<file path="config.mk">
export PLATFORM = ihp-sg13g2
export DESIGN_NAME = pe_net_if
export DESIGN_NICKNAME = d
export VERILOG_FILES = /design/src/rtl/pe_net_if_pkg.sv /design/src/rtl/pe_net_if_sync_fifo.sv /design/src/rtl/pe_net_if.sv
export SDC_FILE = /design/constraint.sdc
export NUM_CORES = 1
export LEC_CHECK = 0
export BUFFER_PORTS_ARGS = -buffer_cell sg13g2_buf_2
export CELL_PAD_IN_SITES_DETAIL_PLACEMENT = 1
export CELL_PAD_IN_SITES_GLOBAL_PLACEMENT = 2
export CORE_ASPECT_RATIO = 1.75
export CORE_MARGIN = 18
export CORE_UTILIZATION = 46
export CTS_BUF_LIST = sg13g2_buf_4 sg13g2_buf_8
export DETAILED_ROUTE_END_ITERATION = 12
export MAX_ROUTING_LAYER = Metal4
export PLACE_DENSITY = 0.85
export RECOVER_POWER = 100
export SLEW_MARGIN = 15
export SYNTH_ARGS = -nofsm -noshare
export SYNTH_HDL_FRONTEND = slang
export SYNTH_SLANG_ARGS = --single-unit
</file>
<file path="constraint.sdc">
create_clock -name i_sclk -period 1.5 [get_ports i_sclk]
set_input_delay 0.15 -clock i_sclk [delete_from_list [all_inputs] [get_ports i_sclk]]
set_output_delay 0.15 -clock i_sclk [all_outputs]
set_load 0.01 [all_outputs]
</file>
<file path="src/rtl/pe_net_if_pkg.sv">
// Shared flit geometry and drop-counter definitions for the PE network interface.
package pe_net_if_pkg;

  // Default flit layout: {dest[AddrWidth-1:0], payload}.
  localparam int DefDataWidth = 34;
  localparam int DefAddrWidth = 2;

  // The drop counter saturates, so it can never wrap back to a small value.
  localparam int DropCntWidth = 8;
  localparam logic [DropCntWidth-1:0] DropCntMax = 8'd255;

  typedef logic [DropCntWidth-1:0] dropCnt_t;

  // The payload occupies the low bits below the dest field. This value is
  // also the bit offset of the dest field's LSB.
  function automatic int payloadWidth(int dataWidth, int addrWidth);
    return dataWidth - addrWidth;
  endfunction

endpackage

</file>
<file path="src/rtl/pe_net_if_sync_fifo.sv">
// Single-clock valid/ready FIFO. It has registered outputs only, so there is no
// combinational path from push to pop. The storage array is not reset.
module sync_fifo #(
  parameter int Width = 8,
  parameter int Depth = 4
) (
  input  logic             clk,
  input  logic             rst,
  input  logic             pushValid,
  output logic             pushReady,
  input  logic [Width-1:0] pushData,
  output logic             popValid,
  input  logic             popReady,
  output logic [Width-1:0] popData
);

  localparam int PtrW = $clog2(Depth);

  logic [Width-1:0] mem [Depth];
  logic [PtrW-1:0]  wrPtr;
  logic [PtrW-1:0]  rdPtr;
  logic [PtrW:0]    count;
  logic             doPush;
  logic             doPop;

  assign pushReady = (count != (PtrW+1)'(Depth));
  assign popValid  = (count != '0);
  assign popData   = mem[rdPtr];
  assign doPush    = pushValid & pushReady;
  assign doPop     = popValid & popReady;

  // Storage write. The array is left unreset because its contents are never
  // observable while the FIFO is empty.
  always_ff @(posedge clk) begin
    if (doPush) mem[wrPtr] <= pushData;
  end

  // Pointers wrap naturally because Depth is a power of two.
  always_ff @(posedge clk or posedge rst) begin
    if (rst) begin
      wrPtr <= '0;
      rdPtr <= '0;
    end else begin
      if (doPush) wrPtr <= wrPtr + 1'b1;
      if (doPop)  rdPtr <= rdPtr + 1'b1;
    end
  end

  // Occupancy tracking. A simultaneous push and pop leaves the count unchanged.
  always_ff @(posedge clk or posedge rst) begin
    if (rst) begin
      count <= '0;
    end else begin
      case ({doPush, doPop})
        2'b10:   count <= count + 1'b1;
        2'b01:   count <= count - 1'b1;
        default: count <= count;
      endcase
    end
  end

endmodule

</file>
<file path="src/rtl/pe_net_if.sv">
// Leaf network interface for one PE. TX buffers PE words as addressed flits.
// RX keeps flits addressed to this leaf and counts the flits it discards.
module pe_net_if
  import pe_net_if_pkg::*;
#(
  parameter int DataWidth = DefDataWidth,
  parameter int AddrWidth = DefAddrWidth,
  parameter int MyAddr    = 0,
  parameter int FifoDepth = 4
) (
  input  logic                                i_sclk,
  input  logic                                i_reset,
  input  logic [DataWidth-AddrWidth-1:0]      i_pe_data,
  input  logic [AddrWidth-1:0]                i_pe_dest,
  input  logic                                i_pe_valid,
  output logic                                o_pe_ready,
  output logic [DataWidth-AddrWidth-1:0]      o_pe_data,
  output logic                                o_pe_valid,
  input  logic                                i_pe_ready,
  output logic [DataWidth-1:0]                o_net_data,
  output logic                                o_net_valid,
  input  logic                                i_net_ready,
  input  logic [DataWidth-1:0]                i_net_data,
  input  logic                                i_net_valid,
  output logic                                o_net_ready,
  output logic [DropCntWidth-1:0]             o_drop_count
);

  localparam int PayloadWidth = payloadWidth(DataWidth, AddrWidth);

  logic [AddrWidth-1:0] netDest;
  logic                 netForMe;
  logic                 rxPushValid;
  logic                 dropEvent;
  dropCnt_t             dropCount;

  assign netDest     = i_net_data[DataWidth-1 -: AddrWidth];
  assign netForMe    = (netDest == AddrWidth'(MyAddr));
  assign rxPushValid = i_net_valid & netForMe;
  // A foreign flit is consumed only under the same ready that gates RX
  // writes, so the tree sees a single consistent ready.
  assign dropEvent   = i_net_valid & o_net_ready & ~netForMe;

  sync_fifo #(
    .Width (DataWidth),
    .Depth (FifoDepth)
  ) txFifo (
    .clk       (i_sclk),
    .rst       (i_reset),
    .pushValid (i_pe_valid),
    .pushReady (o_pe_ready),
    .pushData  ({i_pe_dest, i_pe_data}),
    .popValid  (o_net_valid),
    .popReady  (i_net_ready),
    .popData   (o_net_data)
  );

  // Only the payload is kept on RX. The dest field of a stored flit always
  // equals MyAddr, so storing it would carry no information.
  sync_fifo #(
    .Width (PayloadWidth),
    .Depth (FifoDepth)
  ) rxFifo (
    .clk       (i_sclk),
    .rst       (i_reset),
    .pushValid (rxPushValid),
    .pushReady (o_net_ready),
    .pushData  (i_net_data[PayloadWidth-1:0]),
    .popValid  (o_pe_valid),
    .popReady  (i_pe_ready),
    .popData   (o_pe_data)
  );

  // Saturating count of flits that were addressed to other leaves.
  always_ff @(posedge i_sclk or posedge i_reset) begin
    if (i_reset) begin
      dropCount <= '0;
    end else if (dropEvent && (dropCount != DropCntMax)) begin
      dropCount <= dropCount + 1'b1;
    end
  end

  assign o_drop_count = dropCount;

endmodule

</file>
==> reports/qor.txt, run 1 <==
GRT
-------------------------------------------------------------------------------------------------
Routing usage on Metal4                                                                   0.00113
Global-route congestion overflow total                                                          0
Total routing resource utilization after global routing                                     0.107
Most crowded layer after global routing                                                    Metal2
Global-route wire length before repair                                                    62.0 mm
Pin count of the biggest net entering global routing                                            9
Metal2 layer usage reported by global route                                                 0.197
Vias in the first global route                                                               8521
Initial antenna violation count                                                                 0
Metal3 Use GR                                                                               0.118

STATUS
-------------------------------------------------------------------------------------------------
Run status                                                                           finished, final reports clean

LOGIC SYNTHESIS
-------------------------------------------------------------------------------------------------
Cells taking the most area after synthesis                                           sg13g2_dfrbpq_1 (59%), sg13g2_mux2_1 (21%), sg13g2_mux4_1 (11%)
Most frequent cell after synthesis                                                   sg13g2_dfrbpq_1
Post-Synthesis Cells                                                                          783
Most used DFF post-synth                                                             sg13g2_dfrbpq_1
#FFs+latches synth                                                                            286
Number of distinct library cell variants in the gate-level netlist after synthesis             32
Share of synthesized area occupied by flip-flops and latches                                0.594
Synth Cell Area                                                                       0.0236 mm^2
Dominant cell type by area after synthesis                                           sg13g2_dfrbpq_1
Avg Inst Size Synth                                                                     30.1 um^2
Warning count from the yosys run                                                                1
Proportion of netlist area held by the largest area contributor                             0.594
Most numerous cell types in the synthesized netlist                                  sg13g2_dfrbpq_1 (286), sg13g2_mux2_1 (271), sg13g2_mux4_1 (66)

SETUP PATH
-------------------------------------------------------------------------------------------------
Kind of end point of the critical path                                                  flip-flop
Critical Path Source Type                                                               flip-flop
Critical path cell sequence                                                          nor2_2 > nand2_1 > and4_1 > buf_4 > buf_2 > mux2_1
Worst path max stage delay                                                                0.25 ns
CP bufs+invs                                                                                    2
Kind of cell adding the most delay to the critical path                              simple AND/OR/NAND/NOR gates
Required time at the endpoint of the critical path                                        1.67 ns
Critical-path maximum fanout                                                                    8
Worst reg2reg path startpoint                                                        rxFifo.count[1]$_DFFE_PP0P_
Worst Setup Path Type                                                                flip-flop to flip-flop
Worst path slowest cell                                                              sg13g2_dfrbpq_1
Crit path from                                                                       rxFifo.count[1]$_DFFE_PP0P_
Arrival time of the worst setup path                                                      1.51 ns

POWER AND IR DROP
-------------------------------------------------------------------------------------------------
Clock network power share                                                                   0.147
Internal                                                                                 0.0231 W
Peak supply drop                                                                          21.1 mV
Share of power burned in registers                                                          0.570
Power per unit of standard cell area                                                 1070 mW/mm^2
Total power consumption of the routed design                                             0.0295 W
Portion of total power attributed to combinational logic                                    0.283
Switching share of power                                                                    0.220
Switching power                                                                         0.00649 W
Leakage power                                                                             1490 nW

TIMING
-------------------------------------------------------------------------------------------------
Worst max-slew margin expressed relative to the limit                                       0.866
Final total negative setup slack                                                             0 ns
Tcrit/Tclk final                                                                            0.899
Tightest Pin Transition                                                                  0.336 ns
Pins over their fanout limit                                                                    0
Number of endpoints with negative hold slack in the final report                                0
RSZ-0062 raised after global routing                                                           no
Upper clock frequency limit                                                             0.741 GHz
# setup viols final                                                                             0
Fin crit period                                                                           1.35 ns
Setup clock skew after layout                                                          0.00782 ns
Number of max-slew violations in the final report                                               0

CLOCK NETWORK
-------------------------------------------------------------------------------------------------
Clock tree from TritonCTS                                                                   built
CTS root buffer                                                                      sg13g2_buf_8
Clock-pin slew on the worst setup and hold paths                                          0.03 ns
Source-to-sink clock delay at the later pin of the worst-skew pair                        0.29 ns
Cts bufs inserted                                                                              45
Sinks on the clock net                                                                        286
Hold Buf Count CTS                                                                              0
CTS HTree Levels                                                                                3
Largest buffer count on any clock path                                                          3
Post-CTS setup repair buffer count                                                              0

DRT
-------------------------------------------------------------------------------------------------
Vias after detailed routing                                                                  7320
Total Routed Length                                                                       39.8 mm
Wire length on Metal4                                                                      453 um
Detailed-routed wire length on Metal3                                                     16.7 mm
Number of nets with antenna violations after detailed routing                                   0
Remaining DRCs                                                                                  0
Wl on Metal2                                                                              22.7 mm
DR WL/cell                                                                                31.4 um
Pre-antenna DRT Iters                                                                           4
Vias per inst                                                                                5.77
Number of DRC markers after the initial detailed-route iteration                              249

LAYOUT
-------------------------------------------------------------------------------------------------
Share of post-route cells with drive strength above 1                                       0.141
Number of inserted diodes                                                                       0
Count of nets after finishing                                                                1339
Filler cells                                                                                 2940
Area added between synthesis and finish                                                     16.8%

DIE
-------------------------------------------------------------------------------------------------
Vertical die dimension                                                                     335 um
Count of inserted tapcells                                                                      0
Initial Utilization                                                                         0.469
Die outline area                                                                      0.0695 mm^2
Core footprint                                                                        0.0502 mm^2
Die outline width                                                                          207 um
I/O pins                                                                                      152
Site row count                                                                                 78

PLACED DESIGN
-------------------------------------------------------------------------------------------------
DP Wirelength                                                                             30.4 mm
Number of buffers added on ports                                                              151
Routability cong.                                                                           0.613

JOB
-------------------------------------------------------------------------------------------------
Max_cap viols                                                                                   0

MIN PATH
-------------------------------------------------------------------------------------------------
Class of the most critical hold timing path                                          input pin to flip-flop
Startpoint of the worst hold path                                                    i_pe_dest[0]

[routing by layer]
layer	share of wire	vias to the layer above
Metal3	0.42	36
Metal4	0.011	0
Metal2	0.57	3369
Metal1	-	3915
Metal5	0	-
[layout by cell type, fill, tap and decap left out, drive strengths merged]
cell    instances
nand3           5
a21oi           8
nor2            5
or3             1
and3            1
and4            3
nand4           6
a221oi          2
inv            11
nand3b          2
nor4            1
xnor2           9
dfrbpq        286
mux2          271
nor3            7
o21ai          10
tiehi         264
a22oi           1
and2            1
buf           280
nand2b          6
nor2b           5
mux4           66
nand2          15
a21o            2
[power groups by stage]
stage / combinational [W] / clock (W) / sequential [W]
floorplan: 0.00648 / 0 / 0.0163
global placement: 0.00876 / 0 / 0.0169
detailed placement: 0.00888 / 0 / 0.0170
CTS: 0.00896 / 0.00440 / 0.0169
global route: 0.00913 / 0.00468 / 0.0172
finish: 0.00836 / 0.00433 / 0.0169
[repair_timing]
action,CTS,global route
endpoints found under the setup margin,4,30
pin swaps,0,0
resized for setup,1,1
[worst paths after layout]
path	to	slack [ns]	cells past startpoint
worst max-delay path	rxFifo.mem[0][29]$_DFFE_PP_	0.15	6
worst min-delay path	txFifo.mem[3][32]$_DFFE_PP_	0.08	2
worst max register to register	rxFifo.mem[0][29]$_DFFE_PP_	0.15	6
worst min register to register	txFifo.rdPtr[1]$_DFFE_PP0P_	0.29	1
max in group asynchronous	rxFifo.rdPtr[1]$_DFFE_PP0P_	0.96	3
min in group asynchronous	o_drop_count[0]$_DFFE_PP0P_	0.23	2
[state kept, by name, summed over array words and instances (netlist names)]
signal and flops:
rxFifo.mem 128, rxFifo.wrPtr 2, txFifo.mem 136, txFifo.rdPtr 2, rxFifo.rdPtr 2, o_drop_count 8
txFifo.count 3, rxFifo.count 3, txFifo.wrPtr 2
[kinds of logic after synthesis]
| logic type | after synthesis | share of synthesized area |
|---|---|---|
| other | 1 | 0.000308 |
| flip-flops | 286 | 0.594 |
| multiplexers | 337 | 0.315 |
| buffers and inverters | 69 | 0.0513 |
| XOR/XNOR | 9 | 0.00554 |
| AND/OR/NAND/NOR | 58 | 0.0231 |
| AO/OA/AOI/OAI | 23 | 0.00993 |
[cell type report]
cell class,instances,area [um^2],area share
Multi-Input combinational cell,427,8330,0.303
Inverter,10,54.4,0.00198
Sequential cell,286,14000,0.509
Tie cell,264,1920,0.0696
Clock inverter,1,7.26,0.000264
Timing Repair Buffer,231,2050,0.0744
Clock buffer,49,1160,0.0420
[metrics by stage]
stage | cell area [um^2] | setup WS, ns | hold slack, ns | utilization | cells
after detailed placement | 26600 | 0.165 | 0.281 | 0.528 | 1218
after global routing | 27500 | 0.0393 | 0.0301 | 0.548 | 1268
after floorplan | 25500 | 0.443 | 0.279 | - | 1046
final | 27500 | 0.151 | 0.0755 | 0.548 | 1268
after CTS | 27700 | 0.00864 | 0.0395 | 0.552 | 1268
after global placement | 26600 | 0.209 | 0.270 | 0.528 | 1218
Power figures use the tool's default switching activity.
==> run 2, diff against run 1 <==
--- a/config.mk
+++ b/config.mk
@@ -9,7 +9,6 @@
 export CELL_PAD_IN_SITES_DETAIL_PLACEMENT = 1
 export CELL_PAD_IN_SITES_GLOBAL_PLACEMENT = 2
 export CORE_ASPECT_RATIO = 1.75
-export CORE_MARGIN = 18
 export CORE_UTILIZATION = 46
 export CTS_BUF_LIST = sg13g2_buf_4 sg13g2_buf_8
 export DETAILED_ROUTE_END_ITERATION = 12
==> run 2 against run 1 <==
  * Sequential power barely moved
  * First-iteration DRC count fell by 0.40%
  * Register-to-register slack got worse by 0.02 ns
  * Via count fell by 0.56%
  * Flip-flop and latch count did not move
  * Highest routed layer unchanged
==> reports/qor.txt, run 2 (synthesis results as in run 1) <==
GRT
---------------------------------------------------------------------------------
Global-route wire length before repair                                    61.9 mm   was 62.0 mm
Pin count of the biggest net entering global routing                            9   unchanged
Initial antenna violation count                                                 0   unchanged
Vias in the first global route                                               8462   was 8521
Global-route congestion overflow total                                          0   unchanged
Total routing resource utilization after global routing                     0.108   was 0.107

LAYOUT
---------------------------------------------------------------------------------
Final core utilization                                                      0.549   was 0.548
Share of post-route cells with drive strength above 1                       0.135   was 0.141
Count of nets after finishing                                                1343   was 1339
Highest-count cells in the layout ignoring fill and taps             sg13g2_dfrbpq_1 (284), sg13g2_mux2_1 (271), sg13g2_tiehi (264)   unchanged
Largest reg by FF count                                                txFifo.mem   unchanged
Number of inserted diodes                                                       0   unchanged
Leading cell type in the layout, fill and taps excluded              sg13g2_dfrbpq_1   unchanged
Area added between synthesis and finish                                     17.0%   was 16.8%
Number of flip-flops under the largest register name                          136   unchanged
Filler cells                                                                 2915   was 2940

POWER AND IR DROP
---------------------------------------------------------------------------------
Peak supply drop                                                          8.35 mV   was 21.1 mV
Power per unit of standard cell area                                 1070 mW/mm^2   about the same
Leakage power                                                             1500 nW   was 1490 nW

TIMING
---------------------------------------------------------------------------------
Pins over their fanout limit                                                    0   unchanged
Final total negative setup slack                                             0 ns   unchanged
Number of endpoints with negative hold slack in the final report                0   unchanged
# setup viols final                                                             0   unchanged
Tightest Pin Transition                                                  0.358 ns   was 0.336 ns
Worst max-slew margin expressed relative to the limit                       0.857   was 0.866
Tcrit/Tclk final                                                            0.924   was 0.899
Upper clock frequency limit                                             0.722 GHz   was 0.741 GHz
Number of max-slew violations in the final report                               0   unchanged
RSZ-0062 raised after global routing                                           no   unchanged
Setup clock skew after layout                                          0.00797 ns   was 0.00782 ns
Fin crit period                                                           1.39 ns   was 1.35 ns

DRT
---------------------------------------------------------------------------------
Wl on Metal2                                                              22.6 mm   was 22.7 mm
Number of DRC markers after the initial detailed-route iteration              248   was 249
Remaining DRCs                                                                  0   unchanged
Pre-antenna DRT Iters                                                           4   unchanged
Vias per inst                                                                5.72   was 5.77
Total Routed Length                                                       40.0 mm   was 39.8 mm
Detailed-routed wire length on Metal3                                     17.3 mm   was 16.7 mm
Vias after detailed routing                                                  7279   was 7320
DR WL/cell                                                                31.5 um   was 31.4 um
Wire length on Metal4                                                      148 um   was 453 um
Number of nets with antenna violations after detailed routing                   0   unchanged

DIE
---------------------------------------------------------------------------------
Site row count                                                                 78   unchanged
Die outline width                                                          206 um   was 207 um
Die outline area                                                      0.0689 mm^2   was 0.0695 mm^2
Vertical die dimension                                                     334 um   was 335 um
Count of inserted tapcells                                                      0   unchanged
Initial Utilization                                                         0.469   unchanged
I/O pins                                                                      152   unchanged
Core footprint                                                        0.0502 mm^2   unchanged

CLOCK NETWORK
---------------------------------------------------------------------------------
Hold Buf Count CTS                                                              0   unchanged
Source-to-sink clock delay at the later pin of the worst-skew pair        0.30 ns   was 0.29 ns
Cts bufs inserted                                                              45   unchanged
Clock-pin slew on the worst setup and hold paths                          0.03 ns   about the same
Clock tree from TritonCTS                                                   built   unchanged
Largest buffer count on any clock path                                          3   unchanged
CTS HTree Levels                                                                3   unchanged
CTS root buffer                                                      sg13g2_buf_8   unchanged
Sinks on the clock net                                                        286   unchanged
Post-CTS setup repair buffer count                                              0   unchanged

SETUP PATH
---------------------------------------------------------------------------------
Critical-path maximum fanout                                                    8   unchanged
Required time at the endpoint of the critical path                        1.35 ns   was 1.67 ns
Arrival time of the worst setup path                                      1.24 ns   was 1.51 ns
Worst path max stage delay                                                0.32 ns   was 0.25 ns
Critical path cell sequence                                          buf_2 > mux4_1 > buf_1   was nor2_2 > nand2_1 > and4_1 > buf_4 > buf_2 > mux2_1
Critical Path Source Type                                               flip-flop   unchanged
Kind of end point of the critical path                                output port   was flip-flop
Worst Setup Path Type                                                flip-flop to output port   was flip-flop to flip-flop
Worst path slowest cell                                              sg13g2_dfrbpq_2   was sg13g2_dfrbpq_1

MIN PATH
---------------------------------------------------------------------------------
Class of the most critical hold timing path                          input pin to flip-flop   unchanged

JOB
---------------------------------------------------------------------------------
Max_cap viols                                                                   0   unchanged

PLACED DESIGN
---------------------------------------------------------------------------------
Number of buffers added on ports                                              151   unchanged
Routability cong.                                                           0.638   was 0.613
DP Wirelength                                                             30.5 mm   was 30.4 mm

STATUS
---------------------------------------------------------------------------------
Run status                                                           finished, final reports clean   unchanged

## run 2: worst paths after layout
| kind | endpoint | cells past startpoint | slack [ns] | from |
|---|---|---|---|---|
| setup / recovery | o_pe_data[16] | 3 | 0.11 | rxFifo.rdPtr[0]$_DFFE_PP0P_ |
| hold / removal | rxFifo.mem[3][12]$_DFFE_PP_ | 2 | 0.07 | i_net_data[12] |
| setup reg to reg | rxFifo.mem[3][19]$_DFFE_PP_ | 6 | 0.13 | rxFifo.count[1]$_DFFE_PP0P_ |
| hold reg to reg | rxFifo.wrPtr[1]$_DFFE_PP0P_ | 1 | 0.31 | rxFifo.wrPtr[1]$_DFFE_PP0P_ |
| max in group asynchronous | rxFifo.wrPtr[1]$_DFFE_PP0P_ | 3 | 1.03 | i_reset |
| min in group asynchronous | o_drop_count[3]$_DFFE_PP0P_ | 2 | 0.18 | i_reset |
## run 2: report_power, final
| part | internal (W) | total [W] | switching (W) |
|---|---|---|---|
| Combinational | 0.00520 | 0.00835 | 0.00315 |
| Clock | 0.00241 | 0.00430 | 0.00190 |
| Sequential | 0.0155 | 0.0169 | 0.00145 |
## run 2: stage by stage
step	instances	cell area, um^2	power, W	hold WS, ns	setup WS, ns
after floorplan	1046	25500	0.0228	0.279	0.443
after global placement	1222	26700	0.0258	0.297	0.137
after detailed placement	1222	26700	0.0260	0.308	0.107
after CTS	1272	27900	0.0303	0.0324	0.0377
after global routing	1272	27600	0.0310	0.0143	0.00878
final	1272	27600	0.0296	0.0659	0.114
## run 2: per-layer routing
metal / vias up / track usage / share of wire
Metal5: - / - / 0
Metal3: 27 / 0.122 / 0.43
Metal1: 3924 / - / -
Metal2: 3328 / 0.199 / 0.56
Metal4: 0 / 0.000758 / 0.0037
## run 2: cell type report
class / count / area [um^2] / share of cell area
clock buffer: 49 / 1160 / 0.0419
clock inverter: 1 / 7.26 / 0.000263
inverter: 10 / 54.4 / 0.00197
multi-input combinational: 427 / 8330 / 0.302
sequential: 286 / 14000 / 0.508
tie: 264 / 1920 / 0.0695
timing repair buffer: 235 / 2090 / 0.0759
## run 2: worst max-delay path, delay by kind of cell (launching register included)
| kind | cells | cell delay, ns |
|---|---|---|
| buffers and inverters | 2 | 0.35 |
| flip-flops | 1 | 0.32 |
| multiplexers | 1 | 0.27 |
## run 2: timing repair
action	4_1_cts	5_1_grt
endpoints found under the setup margin	17	11
hold endpoints to repair	0	0
pin swaps	0	0
gates resized for setup	2	2
gates cloned	0	0
==> run 3, diff against run 2 <==
--- a/config.mk
+++ b/config.mk
@@ -9,8 +9,9 @@
 export CELL_PAD_IN_SITES_DETAIL_PLACEMENT = 1
 export CELL_PAD_IN_SITES_GLOBAL_PLACEMENT = 2
 export CORE_ASPECT_RATIO = 1.75
+export CORE_MARGIN = 18
 export CORE_UTILIZATION = 46
-export CTS_BUF_LIST = sg13g2_buf_4 sg13g2_buf_8
+export CTS_BUF_LIST = sg13g2_buf_4
 export DETAILED_ROUTE_END_ITERATION = 12
 export MAX_ROUTING_LAYER = Metal4
 export PLACE_DENSITY = 0.85
==> run 3 against run 2 <==
  * Die area increased by 0.79%
  * Flip-flop and latch count stayed put
  * Combinational power rose by 5.0%
==> reports/qor.txt, run 3 (synthesis results as in run 1) <==
DIE
---------------------------------------------------------------------------------
I/O pins                                                                      152   unchanged
Initial Utilization                                                         0.469   unchanged
Vertical die dimension                                                     335 um   was 334 um
Core footprint                                                        0.0502 mm^2   unchanged
Die outline width                                                          207 um   was 206 um
Count of inserted tapcells                                                      0   unchanged
Site row count                                                                 78   unchanged
Die outline area                                                      0.0695 mm^2   was 0.0689 mm^2

SETUP PATH
---------------------------------------------------------------------------------
Required time at the endpoint of the critical path                        1.35 ns   about the same
Critical-path maximum fanout                                                    8   unchanged
Worst reg2reg path startpoint                                        txFifo.count[0]$_DFFE_PP0P_   was rxFifo.count[1]$_DFFE_PP0P_
Worst Setup Path Type                                                flip-flop to output port   unchanged
Kind of end point of the critical path                                output port   unchanged
Critical Path Source Type                                               flip-flop   unchanged
Number of cell instances on the worst register-to-register path                 6   unchanged
Worst reg-to-reg setup slack                                              0.13 ns   about the same
Arrival time of the worst setup path                                      1.22 ns   was 1.24 ns
Endpoint of the worst-slack reg-to-reg timing path                   txFifo.mem[3][29]$_DFFE_PP_   was rxFifo.mem[3][19]$_DFFE_PP_

TIMING
---------------------------------------------------------------------------------
Worst max-slew margin expressed relative to the limit                       0.866   was 0.857
Number of endpoints with negative hold slack in the final report                0   unchanged
Final total negative setup slack                                             0 ns   unchanged
Upper clock frequency limit                                             0.731 GHz   was 0.722 GHz
RSZ-0062 raised after global routing                                           no   unchanged
Setup clock skew after layout                                           0.0154 ns   was 0.00797 ns
Fin crit period                                                           1.37 ns   was 1.39 ns
Tcrit/Tclk final                                                            0.912   was 0.924
Number of max-slew violations in the final report                               0   unchanged
Pins over their fanout limit                                                    0   unchanged
# setup viols final                                                             0   unchanged
Tightest Pin Transition                                                  0.337 ns   was 0.358 ns

GRT
---------------------------------------------------------------------------------
Global-route wire length before repair                                    63.3 mm   was 61.9 mm
Total routing resource utilization after global routing                     0.109   was 0.108
Global-route congestion overflow total                                          0   unchanged
Initial antenna violation count                                                 0   unchanged
Pin count of the biggest net entering global routing                            9   unchanged
Vias in the first global route                                               8856   was 8462

LAYOUT
---------------------------------------------------------------------------------
Count of nets after finishing                                                1424   was 1343
Finished Cell Area                                                    0.0287 mm^2   was 0.0276 mm^2
Filler cells                                                                 2912   was 2915
Cell Count, Final, Fillers Out                                               1381   was 1272
Largest reg by FF count                                                txFifo.mem   unchanged
Share of post-route cells with drive strength above 1                       0.149   was 0.135
Leading cell type in the layout, fill and taps excluded              sg13g2_dfrbpq_1   unchanged
Final core utilization                                                      0.571   was 0.549
Number of flip-flops under the largest register name                          136   unchanged
Number of inserted diodes                                                       0   unchanged
Area added between synthesis and finish                                     21.7%   was 17.0%
Highest-count cells in the layout ignoring fill and taps             sg13g2_dfrbpq_1 (284), sg13g2_mux2_1 (271), sg13g2_tiehi (264)   unchanged

DRT
---------------------------------------------------------------------------------
Number of DRC markers after the initial detailed-route iteration              264   was 248
Total Routed Length                                                       40.5 mm   was 40.0 mm
DR WL/cell                                                                29.3 um   was 31.5 um
Remaining DRCs                                                                  0   unchanged
Number of nets with antenna violations after detailed routing                   0   unchanged
Vias after detailed routing                                                  7622   was 7279
Pre-antenna DRT Iters                                                           4   unchanged
Vias per inst                                                                5.52   was 5.72

MIN PATH
---------------------------------------------------------------------------------
Class of the most critical hold timing path                          input pin to flip-flop   unchanged
Startpoint of the worst hold path                                    i_net_data[33]   was i_net_data[12]
Instance count along the most critical hold path                                4   was 2
Worst Hold End                                                       rxFifo.count[1]$_DFFE_PP0P_   was rxFifo.mem[3][12]$_DFFE_PP_

CLOCK NETWORK
---------------------------------------------------------------------------------
Clock tree from TritonCTS                                                   built   unchanged
Source-to-sink clock delay at the later pin of the worst-skew pair        0.42 ns   was 0.30 ns
Largest buffer count on any clock path                                          3   unchanged
Clock-pin slew on the worst setup and hold paths                          0.05 ns   was 0.03 ns
CTS root buffer                                                      sg13g2_buf_4   was sg13g2_buf_8
Sinks on the clock net                                                        286   unchanged
CTS HTree Levels                                                                3   unchanged
Cts bufs inserted                                                              55   was 45

PLACED DESIGN
---------------------------------------------------------------------------------
Routability cong.                                                           0.613   was 0.638
Number of placed cells counting well taps                                    1218   was 1222
DP Wirelength                                                             30.4 mm   was 30.5 mm
Number of buffers added on ports                                              151   unchanged
Placed instance area                                                  0.0266 mm^2   was 0.0267 mm^2

POWER AND IR DROP
---------------------------------------------------------------------------------
Peak supply drop                                                          27.0 mV   was 8.35 mV
Total power consumption of the routed design                             0.0288 W   was 0.0296 W
Power per unit of standard cell area                                 1010 mW/mm^2   was 1070 mW/mm^2
Leakage power                                                             1430 nW   was 1500 nW

STATUS
---------------------------------------------------------------------------------
Run status                                                           finished, final reports clean   unchanged

JOB
---------------------------------------------------------------------------------
Max_cap viols                                                                   0   unchanged

## run 3: cell type report
type / instances / area (um^2) / area share
clock inverter: 31 / 201 / 0.00702
inverter: 10 / 54.4 / 0.00190
tie: 264 / 1920 / 0.0668
timing repair buffer: 306 / 3350 / 0.117
clock buffer: 57 / 827 / 0.0288
multi-input combinational: 427 / 8330 / 0.290
sequential: 286 / 14000 / 0.488
## run 3: how the worst max path moves through the flow
stage | start | cells past startpoint | endpoint | slack [ns]
finish | rxFifo.rdPtr[0]$_DFFE_PP0P_ | 4 | o_pe_data[18] | 0.13
global route | txFifo.count[0]$_DFFE_PP0P_ | 7 | txFifo.mem[2][22]$_DFFE_PP_ | 0.005
global placement | i_net_data[32] | 7 | rxFifo.mem[1][16]$_DFFE_PP_ | 0.21
detailed placement | i_net_data[32] | 7 | rxFifo.mem[3][28]$_DFFE_PP_ | 0.16
CTS | rxFifo.rdPtr[0]$_DFFE_PP0P_ | 3 | o_pe_data[22] | -0.03
floorplan | txFifo.count[0]$_DFFE_PP0P_ | 8 | txFifo.mem[0][10]$_DFFE_PP_ | 0.44
## run 3: critical path: stages, from the launching register on
cell and delay [ns]:
sg13g2_dfrbpq_2 0.20, sg13g2_buf_8 0.10, sg13g2_buf_2 0.11, sg13g2_mux4_1 0.27
sg13g2_buf_1 0.11
## run 3: stage by stage
stage,hold WS [ns],setup slack (ns)
floorplan,0.279,0.443
global placement,0.270,0.209
detailed placement,0.281,0.165
CTS,0.00837,-0.0297
global route,0.0227,0.00545
finish,0.0675,0.131
## run 3: timing repair
item / 4_1_cts / 5_1_grt
endpoints found under the setup margin: 64 / 60
hold buffers: 68 / 2
setup buffers: 0 / 5
gates resized for setup: 4 / 10
endpoints found under the hold margin: 267 / 2
## run 3: metal layers
| layer | wire (um) | GRT usage |
|---|---|---|
| Metal2 | 23400 | 0.204 |
| Metal3 | 16800 | 0.119 |
| Metal4 | 241 | 0.000313 |
| Metal5 | 0 | - |
## run 3: report_power, final
group | switching, W | total [W] | internal, W
Sequential | 0.00133 | 0.0167 | 0.0154
Combinational | 0.00330 | 0.00877 | 0.00547
Clock | 0.00185 | 0.00334 | 0.00149
